--- config.mk ---
export PLATFORM = asap7
export DESIGN_NAME = fetch_unit
export DESIGN_NICKNAME = d
export VERILOG_FILES = /design/src/rtl/fetch_unit.sv
export SDC_FILE = /design/constraint.sdc
export NUM_CORES = 1
export LEC_CHECK = 0
export ABC_AREA = 1
export BUFFER_PORTS_ARGS = -buffer_cell BUFx4_ASAP7_75t_R
export CORE_UTILIZATION = 50
export CORNER = BC
export CTS_CLUSTER_DIAMETER = 40
export DETAILED_ROUTE_END_ITERATION = 6
export GPL_TIMING_DRIVEN = 0
export PLACE_DENSITY = 0.84
export SYNTH_ARGS = -nofsm -noshare
export SYNTH_HDL_FRONTEND = slang
export SYNTH_SLANG_ARGS = --single-unit
--- constraint.sdc ---
# times in ps, capacitances in fF
create_clock -name clk1 -period 630 [get_ports clk1]
set_clock_uncertainty 20 [all_clocks]
set_input_delay 126 -clock clk1 [delete_from_list [all_inputs] [get_ports clk1]]
set_output_delay 126 -clock clk1 [all_outputs]
set_load 10 [all_outputs]
--- src/rtl/fetch_unit.sv ---
// fetch_unit: instruction fetch stage with req/ack memory port, prefetch queue and branch redirect
module fetch_unit #(
  parameter logic [31:0] RESET_PC = 32'h0000_0000,
  parameter int          DEPTH    = 2
) (
  input  logic        clk1,
  input  logic        rst_n,
  output logic        mem_req,
  output logic [31:0] mem_addr,
  input  logic        mem_ack,
  input  logic [31:0] mem_rdata,
  output logic        inst_valid,
  input  logic        inst_ready,
  output logic [31:0] inst_out,
  output logic [31:0] inst_pc,
  input  logic        branch_valid,
  input  logic [31:0] branch_target
);
  localparam int AW = $clog2(DEPTH);
  localparam logic [AW:0] FULL = (AW+1)'(DEPTH);
  localparam logic [1:0] IDLE = 2'd0, REQ = 2'd1, DROP = 2'd2;
  logic [1:0] state, state_nx;
  logic [31:0] fetch_pc, hold_addr;
  logic [31:0] q_data [DEPTH];
  logic [31:0] q_pc [DEPTH];
  logic [AW-1:0] rd_ptr, wr_ptr;
  logic [AW:0] count, count_nx;
  logic push, pop;
  assign mem_req    = state != IDLE;
  assign mem_addr   = state == DROP ? hold_addr : fetch_pc;
  assign inst_valid = count != '0;
  assign inst_out   = q_data[rd_ptr];
  assign inst_pc    = q_pc[rd_ptr];
  assign push       = state == REQ && mem_ack && !branch_valid;
  assign pop        = inst_valid && inst_ready && !branch_valid;
  assign count_nx   = branch_valid ? '0 : count + (AW+1)'(push) - (AW+1)'(pop);
  // A branch while a read is still outstanding must wait out that read in DROP
  assign state_nx = branch_valid ? ((mem_req && !mem_ack) ? DROP : REQ)
                  : state == IDLE ? (count != FULL ? REQ : IDLE)
                  : !mem_ack ? state
                  : state == DROP ? REQ
                  : (count_nx != FULL ? REQ : IDLE);
  always_ff @(posedge clk1 or negedge rst_n) begin
    if (!rst_n) begin
      state     <= IDLE;
      fetch_pc  <= RESET_PC;
      hold_addr <= RESET_PC;
      rd_ptr    <= '0;
      wr_ptr    <= '0;
      count     <= '0;
      for (int i = 0; i < DEPTH; i++) begin
        q_data[i] <= '0;
        q_pc[i]   <= '0;
      end
    end else begin
      state    <= state_nx;
      count    <= count_nx;
      fetch_pc <= branch_valid ? (branch_target & ~32'd3) : push ? fetch_pc + 32'd4 : fetch_pc;
      rd_ptr   <= branch_valid ? '0 : rd_ptr + AW'(pop);
      wr_ptr   <= branch_valid ? '0 : wr_ptr + AW'(push);
      if (state == REQ) hold_addr <= fetch_pc;
      if (push) begin
        q_data[wr_ptr] <= mem_rdata;
        q_pc[wr_ptr]   <= fetch_pc;
      end
    end
  end
endmodule
Word level (Yosys, flattened, before mapping)
Index checks and enable logic that the tools add are counted.

Bitwise operators: 2. Multiplexer cells: 23. Add/sub/neg operators: 5. Eq/ne operators: 4. Order comparisons: 3. Reductions and logical operators: 13.

Operators with widths (number): 32-bit 2-to-1 mux (10); 64-bit bitwise mux (2); 32-bit by 3-bit adder with 32-bit output, second input constant (1); 32-bit demux with 1-bit select (1); 2-bit 2-to-1 mux (5); 1-bit logical AND (6); 2-bit nonzero test (3); 1-bit 2-to-1 mux (5); 2-bit greater-or-equal comparator, second input constant (2); 2-bit inequality test, second input constant (2); 1-bit NOT with 2-bit output (2); 3-bit nonzero test (1); 1-bit adder (2); 2-bit by 1-bit adder with 2-bit output (1); 2-bit by 1-bit equality test with 1-bit output, second input constant (1); 2-bit equality test, second input constant (1); 1-bit logical NOT (2); 2-bit logical NOT (1); 2-bit by 1-bit less-than comparator with 1-bit output, second input constant (1); 2-bit by 1-bit subtractor with 2-bit output (1).

Logic and storage cells: 60. Register bits after elaboration: 198. Input bits: 69. Output and inout bits: 98.

Longest topological paths before layout
Gate-level depths: netlist (run 1).

Word-level depth: 12. Depth in mapped cells: 11. Gate-level depth less buffers: 11.

Least setup slack after synthesis (run 1)
OpenSTA, ideal clock, no wires.

Path kind: register -> output. From: reg state[0]. To: out mem_addr[10]. Slack: 318.8 ps. Arrival time: 165.2 ps. Data required time: 484.0 ps. Buffers on the path: 1. Cell stages (with the launch flop): 5. Path through: DFFASRHQNx1 NAND2x1 BUFx2 NOR2x1 AO21x1.

Cells in the longest elaborated chain, start to end: 2.

Ends and longest elaborated chain: start: declaration (line 22) `logic [1:0] state, state_nx;`; start signal: assignment (line 56) `state <= state_nx;`; 2-bit equality test (line 30) `assign mem_addr = state == DROP ? hold_addr : fetch_pc;`; 32-bit 2-to-1 mux (line 30); end: declaration (line 9) `output logic [31:0] mem_addr,`.

Every way passes these cells.

Final worst setup path (run 1)
From: reg state[0]. To: out mem_addr[21].

The elaborated chain is that of the path after synthesis.

==> metrics, run 1 <==
Area Overhead vs Synth 23.4%; worst hold slack between 20 and 30 ps; fin crit period ~410 ps; Flop pwr share between 30% and 40%; share of post-route cells with drive strength above 1 35.8%; Final TNS setup 0 ps; number of antenna diodes 0; leakage power roughly 95 nW; Routed WL 3.22 mm; crit-path leading delay family buffers and inverters; # IOs between 150 and 200; CTS Hold Bufs 0; hold crit path type flop to flop; Post-DRT Antenna Nets 0; CP max-delay cell DFFASRHQNx1; Remaining Overflow, GRT 0; Pins Over Slew Limit 0; PwrDens around 12000 nW/um2; RePlAce Congestion 0.531; crit path DAT between 200 and 300 ps; crit path kind flop to primary output; Worst Path Max Fanout 10; Synth area leaders DFFASRHQNx1, NAND2x1, OA21x2; hold path start q_data[33]$_DFFE_PN0P_; register area share after synthesis roughly 50%; Worst-Margin Slew 131 ps; Clock Tree Buf Depth 2; status finished clean; Logic pwr share approximately 47%; Synth top cells by count DFFASRHQNx1, NAND2x1, OA21x2; root buffer cell BUFx4; Yosys cell types 32; max_slew headroom between 50% and 60%; Final setup viols 0; RSZ-0062 raised after global routing false; synthesis warning total 1; M3 WL ~1.6 mm; Die Span Y about 19 um; clk sinks 190; fillcell total 1505; non-filler cells, final 1503; CP startpoint kind flop; placed cell count between 1000 and 1500; initial DRC count between 200 and 250; Via density between 6 and 7; # DRC 0; clock-pin slew on the worst setup and hold paths ~14 ps; worst path cell trace NAND2x1, BUFx2, NOR2x1, AO21x1, BUFx4; vias in the first global route around 9700; max cap viols 0; Mapped Area 147 um2; WL M4 433 um; cells after synthesis slightly below 1000; H-tree lvl count 4; internal power ~1.3 mW; Final Cycle Share roughly 64%; CP startpoint state[0]$_DFFE_PN0P_; Final Power between 2 and 2.5 mW; CP bufs+invs 2; post-synth top area share around 50%; PortBufs 159; first-pass GRT wire length around 5.1 mm; Clk Latency, worst-skew pair approximately 65 ps; critical path endpoint category primary output; drt pass-1 iters 4; TritonCTS clock tree done; #FFs+latches synth 190; share of flip-flops with an asynchronous set or reset 100%; HPWL after detailed placement 2.38 mm; die area between 300 and 400 um2; Max IR drop VDD 0.00481 V; Die Wd 19.1 um; switching pwr 0.894 mW; Clock Power Share approximately 17%; Critical Path RT just under 500 ps; core area slightly below 300 um2; reg-to-reg startpoint state[0]$_DFFE_PN0P_; post-CTS sizing 0; # Post-CTS Setup Buffers 0; nets about 1400; initial cell density of the core roughly half; Avg WL per Cell 2.14 um; Final Hold Viols 0; M2 wire length 1.12 mm; count leader, synth DFFASRHQNx1; ys flop type DFFASRHQNx1; total track usage between 10% and 20%; Yosys top cell by area DFFASRHQNx1; largest net degree at the start of global routing between 70 and 80; via count about 10000; Avg Cell Area, Syn 0.148 um2; CTS Buf Count 17; FP Rows 63; Critical Path Max Stage Delay 61 ps; switching share of power between 40% and 50%; FMAX 2470 MHz
[power groups by stage]
stage	clock, mW	combinational [mW]	sequential [mW]
finish	0.375	1.04	0.813
global route	0.390	1.08	0.822
CTS	0.377	1.05	0.813
detailed placement	0	1.04	0.822
global placement	0	1.03	0.821
floorplan	0	0.830	0.810
[metal layers]
| layer | share of wire, % | vias to the layer above | GRT usage [%] |
|---|---|---|---|
| M1 | - | 3814 | - |
| M2 | 35 | 5709 | 26.3 |
| M3 | 49 | 764 | 22.0 |
| M4 | 13 | 94 | 2.79 |
| M5 | 2.4 | 0 | 2.22 |
| M6 | 0 | 0 | 0 |
| M7 | 0 | - | 0 |
[path summary, 6_finish.rpt]
| check | slack [ps] | cells past startpoint | endpoint |
|---|---|---|---|
| max reg2reg | 364 | 7 | q_pc[20]$_DFFE_PN0P_ |
| min in group asynchronous | 59 | 1 | hold_addr[20]$_DFFE_PN0P_ |
| max | 224 | 5 | mem_addr[21] |
| min | 28 | 2 | q_data[33]$_DFFE_PN0P_ |
| max in group asynchronous | 433 | 2 | q_data[51]$_DFFE_PN0P_ |
| min reg2reg | 28 | 2 | q_data[33]$_DFFE_PN0P_ |
[cells in the final DEF (no fill, tap or decap), types with 2 or more instances in the layout]
| cell type | instances |
|---|---|
| NAND3x1 | 4 |
| AO22x1 | 17 |
| NAND2x1 | 156 |
| BUFx12 | 2 |
| INVx1 | 44 |
| BUFx10 | 16 |
| NOR2x2 | 3 |
| INVx3 | 2 |
| OA21x2 | 133 |
| AND4x1 | 2 |
| TIELOx1 | 4 |
| BUFx4 | 160 |
| AOI21x1 | 66 |
| BUFx3 | 13 |
| AO21x1 | 85 |
| BUFx2 | 54 |
| XOR2x2 | 10 |
| OAI21x1 | 13 |
| NAND2x2 | 5 |
| OR4x1 | 7 |
| AND3x1 | 6 |
| DFFASRHQNx1 | 190 |
| INVx2 | 5 |
| AND2x2 | 75 |
| TIEHIx1 | 190 |
| AO32x1 | 2 |
| BUFx8 | 2 |
| AO221x1 | 4 |
| NOR2x1 | 84 |
| OR2x2 | 2 |
| INVx5 | 5 |
| AOI22x1 | 6 |
| BUFx16f | 2 |
[kinds of logic (layout without fill, tap and decap cells)]
| family | count (synthesis) | after routing | share of synthesized area [%] |
|---|---|---|---|
| simple gates | 346 | 346 | 21.3 |
| other cells | 2 | 194 | 0.0596 |
| xor+xnor | 11 | 11 | 1.21 |
| flops | 190 | 190 | 49.1 |
| compound gates | 328 | 328 | 23.4 |
| buf+inv | 115 | 308 | 4.97 |
[registers in the layout, indices dropped and copies added, names as in the netlist]
| name | cells |
|---|---|
| count | 2 |
| fetch_pc | 30 |
| hold_addr | 30 |
| q_data | 64 |
| q_pc | 60 |
| rd_ptr | 1 |
| state | 2 |
| wr_ptr | 1 |
[worst reg2reg max path: cells and delay by family, from the launching register on]
family                 cells  stage delay [ps]
and+or+nand+nor            3               75
DFF                        1               61
AOI/OAI and AO/OA          1               21
buffers and inverters      3               73
[cell type report]
cell class	count	area (um2)	share of cell area, %
clock buffers	23	4.33	2.39
repair buffers	161	16.9	9.31
plain buffers	66	5.07	2.80
multi-input cells	685	67.4	37.2
flip-flops and latches	190	72.0	39.8
well taps	126	3.67	2.03
inverters	49	2.22	1.22
tie cells	194	8.49	4.68
clock inverters	9	1.09	0.604
[stage by stage]
stage	worst slack, ps	utilization [%]	area [um2]
after floorplan	319	-	155
after detailed placement	291	60.6	176
after global placement	292	60.3	175
after CTS	224	62.4	181
final	224	62.4	181
after global routing	215	62.4	181
Power figures use the tool's default switching activity.
==> run 2: changes to the inputs <==
--- a/config.mk
+++ b/config.mk
@@ -12,7 +12,7 @@
 export CTS_CLUSTER_DIAMETER = 40
 export DETAILED_ROUTE_END_ITERATION = 6
 export GPL_TIMING_DRIVEN = 0
-export PLACE_DENSITY = 0.84
+export PLACE_DENSITY = 0.86
 export SYNTH_ARGS = -nofsm -noshare
 export SYNTH_HDL_FRONTEND = slang
 export SYNTH_SLANG_ARGS = --single-unit
==> constraint.sdc (replaced) <==
# times in ps, capacitances in fF
create_clock -name clk1 -period 340 [get_ports clk1]
set_clock_uncertainty 20 [all_clocks]
set_input_delay 68 -clock clk1 [delete_from_list [all_inputs] [get_ports clk1]]
set_output_delay 68 -clock clk1 [all_outputs]
set_load 10 [all_outputs]
==> run 2 against run 1 <==
Against the previous run:
- global-route usage rose by 0.13 points
- utilization rose by 0.75 points
- final area rose by 1.2%
- sequential power rose by 85%
- register-to-register slack got worse by 290 ps
==> metrics, run 2 (synthesis results as in run 1) <==
FF-to-FF setup slack ~74 ps; Hold Path End q_data[11]$_DFFE_PN0P_; # DRC 0; clock-pin slew on the worst setup and hold paths 18 ps; switching pwr between 1.5 and 2 mW; H-tree lvl count 4; FP Rows 63; via count between 10000 and 15000; fin crit period approximately 330 ps; worst hold slack 0.933 ps; TritonCTS clock tree done; Clock Power Share between 10% and 20%; Flop pwr share between 30% and 40%; largest reg by FF count q_data; Final Cycle Share just under 100%; commonest non-fill, non-tap cells in the layout DFFASRHQNx1, TIEHIx1, BUFx4, NAND2x1, OA21x2; Avg WL per Cell about 2.1 um; CTS Buf Count 17; crit path kind flop to primary output; first-pass GRT wire length slightly above 5 mm; root buffer cell BUFx4; Top Registers q_data (64), q_pc (60); Final setup viols 0; number of antenna diodes 0; Pins Over Slew Limit 0; Hold Path Depth 2; RePlAce Congestion ~0.53; critical path endpoint category primary output; reg-to-reg startpoint state[0]$_DFFE_PN0P_; Max IR drop VDD roughly 0.0086 V; CP startpoint kind flop; initial DRC count between 150 and 200; FMAX about 3000 MHz; drt pass-1 iters 4; Worst Path Max Fanout 10; largest net degree at the start of global routing 78; leakage power 96.0 nW; Critical Path RT between 200 and 300 ps; hold path start mem_rdata[11]; nets 1457; PortBufs around 160; Final Hold Viols 0; Final TNS setup 0 ps; max cap viols 0; internal power ~2.5 mW; PwrDens between 20000 and 25000 nW/um2; Remaining Overflow, GRT 0; Post-DRT Antenna Nets 0; # IOs approximately 170; Clk Latency, worst-skew pair between 60 and 70 ps; Logic pwr share between 40% and 50%; total track usage 11.0%; Clock Tree Buf Depth 2; Routed WL approximately 3.2 mm; hold crit path type primary input to flop; initial cell density of the core between 50% and 60%; cell count of the worst reg-to-reg path 8; share of post-route cells with drive strength above 1 37.0%; core area 290 um2; Final Power 4.16 mW; fillcell total 1428; Worst-Margin Slew between 150 and 200 ps; Area Overhead vs Synth 24.9%; status finished clean; Die Wd 19.1 um; Largest register FFs 64; switching share of power around two fifths; max_slew headroom ~38%; FF-to-FF End q_pc[26]$_DFFE_PN0P_; HPWL after detailed placement between 2 and 2.5 mm; RSZ-0062 raised after global routing false; die area between 300 and 400 um2; Via density ~7; vias in the first global route approximately 10000; crit path DAT roughly 240 ps; Die Span Y approximately 19 um; clk sinks between 150 and 200
## run 2: metal layers
metal | vias up | global-route usage [%] | wire length, um
M7 | - | 0 | 0
M6 | 0 | 0 | 0
M5 | 0 | 2.23 | 80
M4 | 102 | 2.75 | 416
M3 | 763 | 22.6 | 1640
M2 | 5857 | 26.1 | 1110
M1 | 3861 | - | -
## run 2: final cells by class
class                      instances  area, um2  share of cell area (%)
timing repair buffer             185       18.6                    10.2
clock inverter                     9       1.30                   0.708
multi-input combinational        685       67.5                    36.8
buffer                            66       5.12                    2.79
clock buffer                      23       4.43                    2.42
inverter                          49       2.23                    1.22
sequential                       190       72.0                    39.3
tap                              126       3.67                    2.00
tie                              194       8.49                    4.63
## run 2: what timing repair did
| action | 4_1_cts | 5_1_grt |
|---|---|---|
| hold endpoints to repair | 24 | 15 |
| hold buffers | 16 | 7 |
| setup buffers | 0 | 1 |
| setup endpoints to repair | 30 | 60 |
| resized for setup | 1 | 4 |
## run 2: per-stage QoR
stage	cell area, um2	utilization [%]	instances	worst slack, ps
finish	183	63.2	1527	8.16
global route	183	63.2	1527	1.58
CTS	183	62.9	1519	0.753
detailed placement	176	60.6	1471	60.9
global placement	175	60.3	1469	61.7
floorplan	155	-	1184	86.8
## run 2: how the worst max path moves through the flow
stage | cells past startpoint | start | slack [ps] | end
after floorplan | 4 | state[0]$_DFFE_PN0P_ | 87 | mem_addr[10]
after global placement | 8 | mem_ack | 62 | q_data[30]$_DFFE_PN0P_
after detailed placement | 8 | mem_ack | 61 | q_pc[25]$_DFFE_PN0P_
after CTS | 5 | state[0]$_DFFE_PN0P_ | 0.8 | mem_addr[13]
after global routing | 6 | state[1]$_DFFE_PN0P_ | 2 | mem_addr[13]
final | 6 | state[1]$_DFFE_PN0P_ | 8 | mem_addr[21]
## run 2: critical path, cell delays in order (launching register included)
cell	delay (ps)
DFFASRHQNx1	53
INVx1	19
NAND2x2	20
BUFx3	27
NOR2x1	10
AO21x1	17
BUFx4	25
## run 2: power groups by stage
stage | clock [mW] | sequential [mW] | combinational [mW]
floorplan | 0 | 1.50 | 1.54
global placement | 0 | 1.52 | 1.92
detailed placement | 0 | 1.52 | 1.93
CTS | 0.712 | 1.51 | 1.94
global route | 0.734 | 1.52 | 2.01
finish | 0.707 | 1.50 | 1.94
==> run 3: changes to the inputs <==
--- a/config.mk
+++ b/config.mk
@@ -5,7 +5,6 @@
 export SDC_FILE = /design/constraint.sdc
 export NUM_CORES = 1
 export LEC_CHECK = 0
-export ABC_AREA = 1
 export BUFFER_PORTS_ARGS = -buffer_cell BUFx4_ASAP7_75t_R
 export CORE_UTILIZATION = 50
 export CORNER = BC
@@ -13,6 +12,7 @@
 export DETAILED_ROUTE_END_ITERATION = 6
 export GPL_TIMING_DRIVEN = 0
 export PLACE_DENSITY = 0.86
+export SKIP_CTS_REPAIR_TIMING = 1
 export SYNTH_ARGS = -nofsm -noshare
 export SYNTH_HDL_FRONTEND = slang
 export SYNTH_SLANG_ARGS = --single-unit
==> run 3 against run 2 <==
Against the previous run:
- global-route usage grew 0.41 points
- setup slack better by 1.3 ps
- clock power down 4.0%
==> metrics, run 3 <==
Hold Path Depth 2; Worst Path Max Fanout 10; XOR/XNOR Fraction of Synth Area less than 1%; Top Registers q_data (64), q_pc (60); PwrDens approximately 18000 nW/um2; RePlAce Congestion approximately 0.55; TritonCTS clock tree done; simple-gate portion of the synthesized area about a fifth; hold path start mem_rdata[19]; CP max-delay cell DFFASRHQNx1; CP bufs+invs 3; largest reg by FF count q_data; die area about 370 um2; Via density a little over 7; synthesis warning total 1; initial cell density of the core between 50% and 60%; commonest non-fill, non-tap cells in the layout DFFASRHQNx1, TIEHIx1, BUFx4, OA21x2, NAND2x1; Die Wd approximately 19 um; Max IR drop VDD between 0.005 and 0.006 V; Synth top cells by count DFFASRHQNx1, OA21x2, NAND2x1; Pins Over Slew Limit 0; Yosys cell types 36; # IOs around 170; FP Rows 63; fillcell total ~1400; CP startpoint kind flop; clock-pin slew on the worst setup and hold paths roughly 16 ps; hold crit path type primary input to flop; RSZ-0062 raised after global routing false; number of antenna diodes 0; reg-to-reg startpoint state[1]$_DFFE_PN0P_; clk sinks 190; Avg Cell Area, Syn 0.142 um2; core area ~290 um2; cells after synthesis 1037; Yosys top cell by area DFFASRHQNx1; Critical Path RT ~250 ps; CP startpoint state[1]$_DFFE_PN0P_; non-filler cells, final 1557; total track usage 11.4%; worst path cell trace INVx1, BUFx2, AND3x1, AOI21x1, BUFx4; Post-DRT Antenna Nets 0; critical path endpoint category primary output; share of post-route cells with drive strength above 1 34.9%; register area share after synthesis between 40% and 50%; Final Hold Viols 0; largest family of logic cells by synthesized area compound AO/OA/AOI/OAI gates; cell depth of the worst setup path 5; Routed WL about 3.4 mm; crit-path leading delay family buffers and inverters; leakage power 89.5 nW; vias in the first global route around 10000; crit path kind flop to primary output; HPWL after detailed placement around 2.6 mm; Remaining Overflow, GRT 0; Die Span Y about 19 um; Area Overhead vs Synth 23.9%; via count between 10000 and 15000; share of flip-flops with an asynchronous set or reset between 90% and 100%; Mapped Area between 100 and 150 um2; count leader, synth DFFASRHQNx1; Avg WL per Cell around 2.2 um; drt pass-1 iters 4; initial DRC count 364; Final Cycle Share between 90% and 100%; Compound-Gate Fraction of Synth Area between 20% and 30%; Worst-Margin Slew roughly 170 ps; Clock Tree Buf Depth 2; # DRC 0; status finished clean; Clk Latency, worst-skew pair 65 ps; Final setup viols 0; FMAX roughly 3000 MHz; Largest register FFs 64; PortBufs 158; cell count of the worst reg-to-reg path 6; crit path DAT roughly 240 ps; Critical Path Max Stage Delay 52 ps; CTS Buf Count 17; ys flop type DFFASRHQNx1; post-synth top area share 49.1%; first-pass GRT wire length about 5.3 mm; root buffer cell BUFx4; post-synthesis adder-cell area fraction 0%; max_slew headroom 48.2%; placed cell count about 1500; nets roughly 1500; fin crit period roughly 330 ps; Final TNS setup 0 ps; H-tree lvl count 4; Synth area leaders DFFASRHQNx1, OA21x2, NAND2x1; largest net degree at the start of global routing 71; max cap viols 0; #FFs+latches synth 190
run 3: layout make-up:
cell class / instances / area, um2 / area share, %
buffer: 89 / 6.75 / 3.71
sequential: 190 / 72.0 / 39.6
tie: 194 / 8.49 / 4.67
tap: 126 / 3.67 / 2.02
clock buffer: 19 / 3.78 / 2.08
clock inverter: 13 / 1.66 / 0.914
inverter: 99 / 4.33 / 2.38
timing repair buffer: 170 / 17.5 / 9.62
multi-input combinational: 657 / 63.6 / 35.0
run 3: metal layers:
layer	up-vias	part of all wire, %	routed length (um)	global-route usage [%]
M6	0	0	0	0
M7	-	0	0	0
M3	950	51	1760	23.9
M4	94	16	536	3.71
M5	0	2.1	73	2.18
M1	4014	-	-	-
M2	6077	31	1070	25.9
run 3: path summary, 6_finish.rpt:
kind	to	slack (ps)
hold / removal	q_data[51]$_DFFE_PN0P_	1
hold reg to reg	hold_addr[3]$_DFFE_PN0P_	21
setup reg to reg	q_pc[12]$_DFFE_PN0P_	74
setup / recovery	mem_addr[3]	9
max in group asynchronous	q_data[57]$_DFFE_PN0P_	160
min in group asynchronous	hold_addr[7]$_DFFE_PN0P_	5
run 3: cells by family after synthesis:
kind of cell / count (synthesis)
XOR/XNOR: 5
AO/OA/AOI/OAI: 326
buffers and inverters: 188
AND/OR/NAND/NOR: 326
flip-flops: 190
other: 2
run 3: per-stage QoR:
step	setup WS, ps	cell area (um2)	power (mW)	hold slack (ps)	util, %
6_report	9.41	182	3.33	1.35	62.6
5_1_grt	1.84	182	3.42	0.0138	62.6
3_3_place_gp	49.7	175	2.65	19.1	60.3
4_1_cts	5.55	181	3.34	-8.23	62.4
2_1_floorplan	76.5	155	2.32	17.8	-
3_5_place_dp	48.8	176	2.67	19.3	60.5
run 3: power breakdown:
group	switching (mW)	internal, mW
clock network	0.342	0.337
registers	0.138	1.04
logic	0.851	0.624
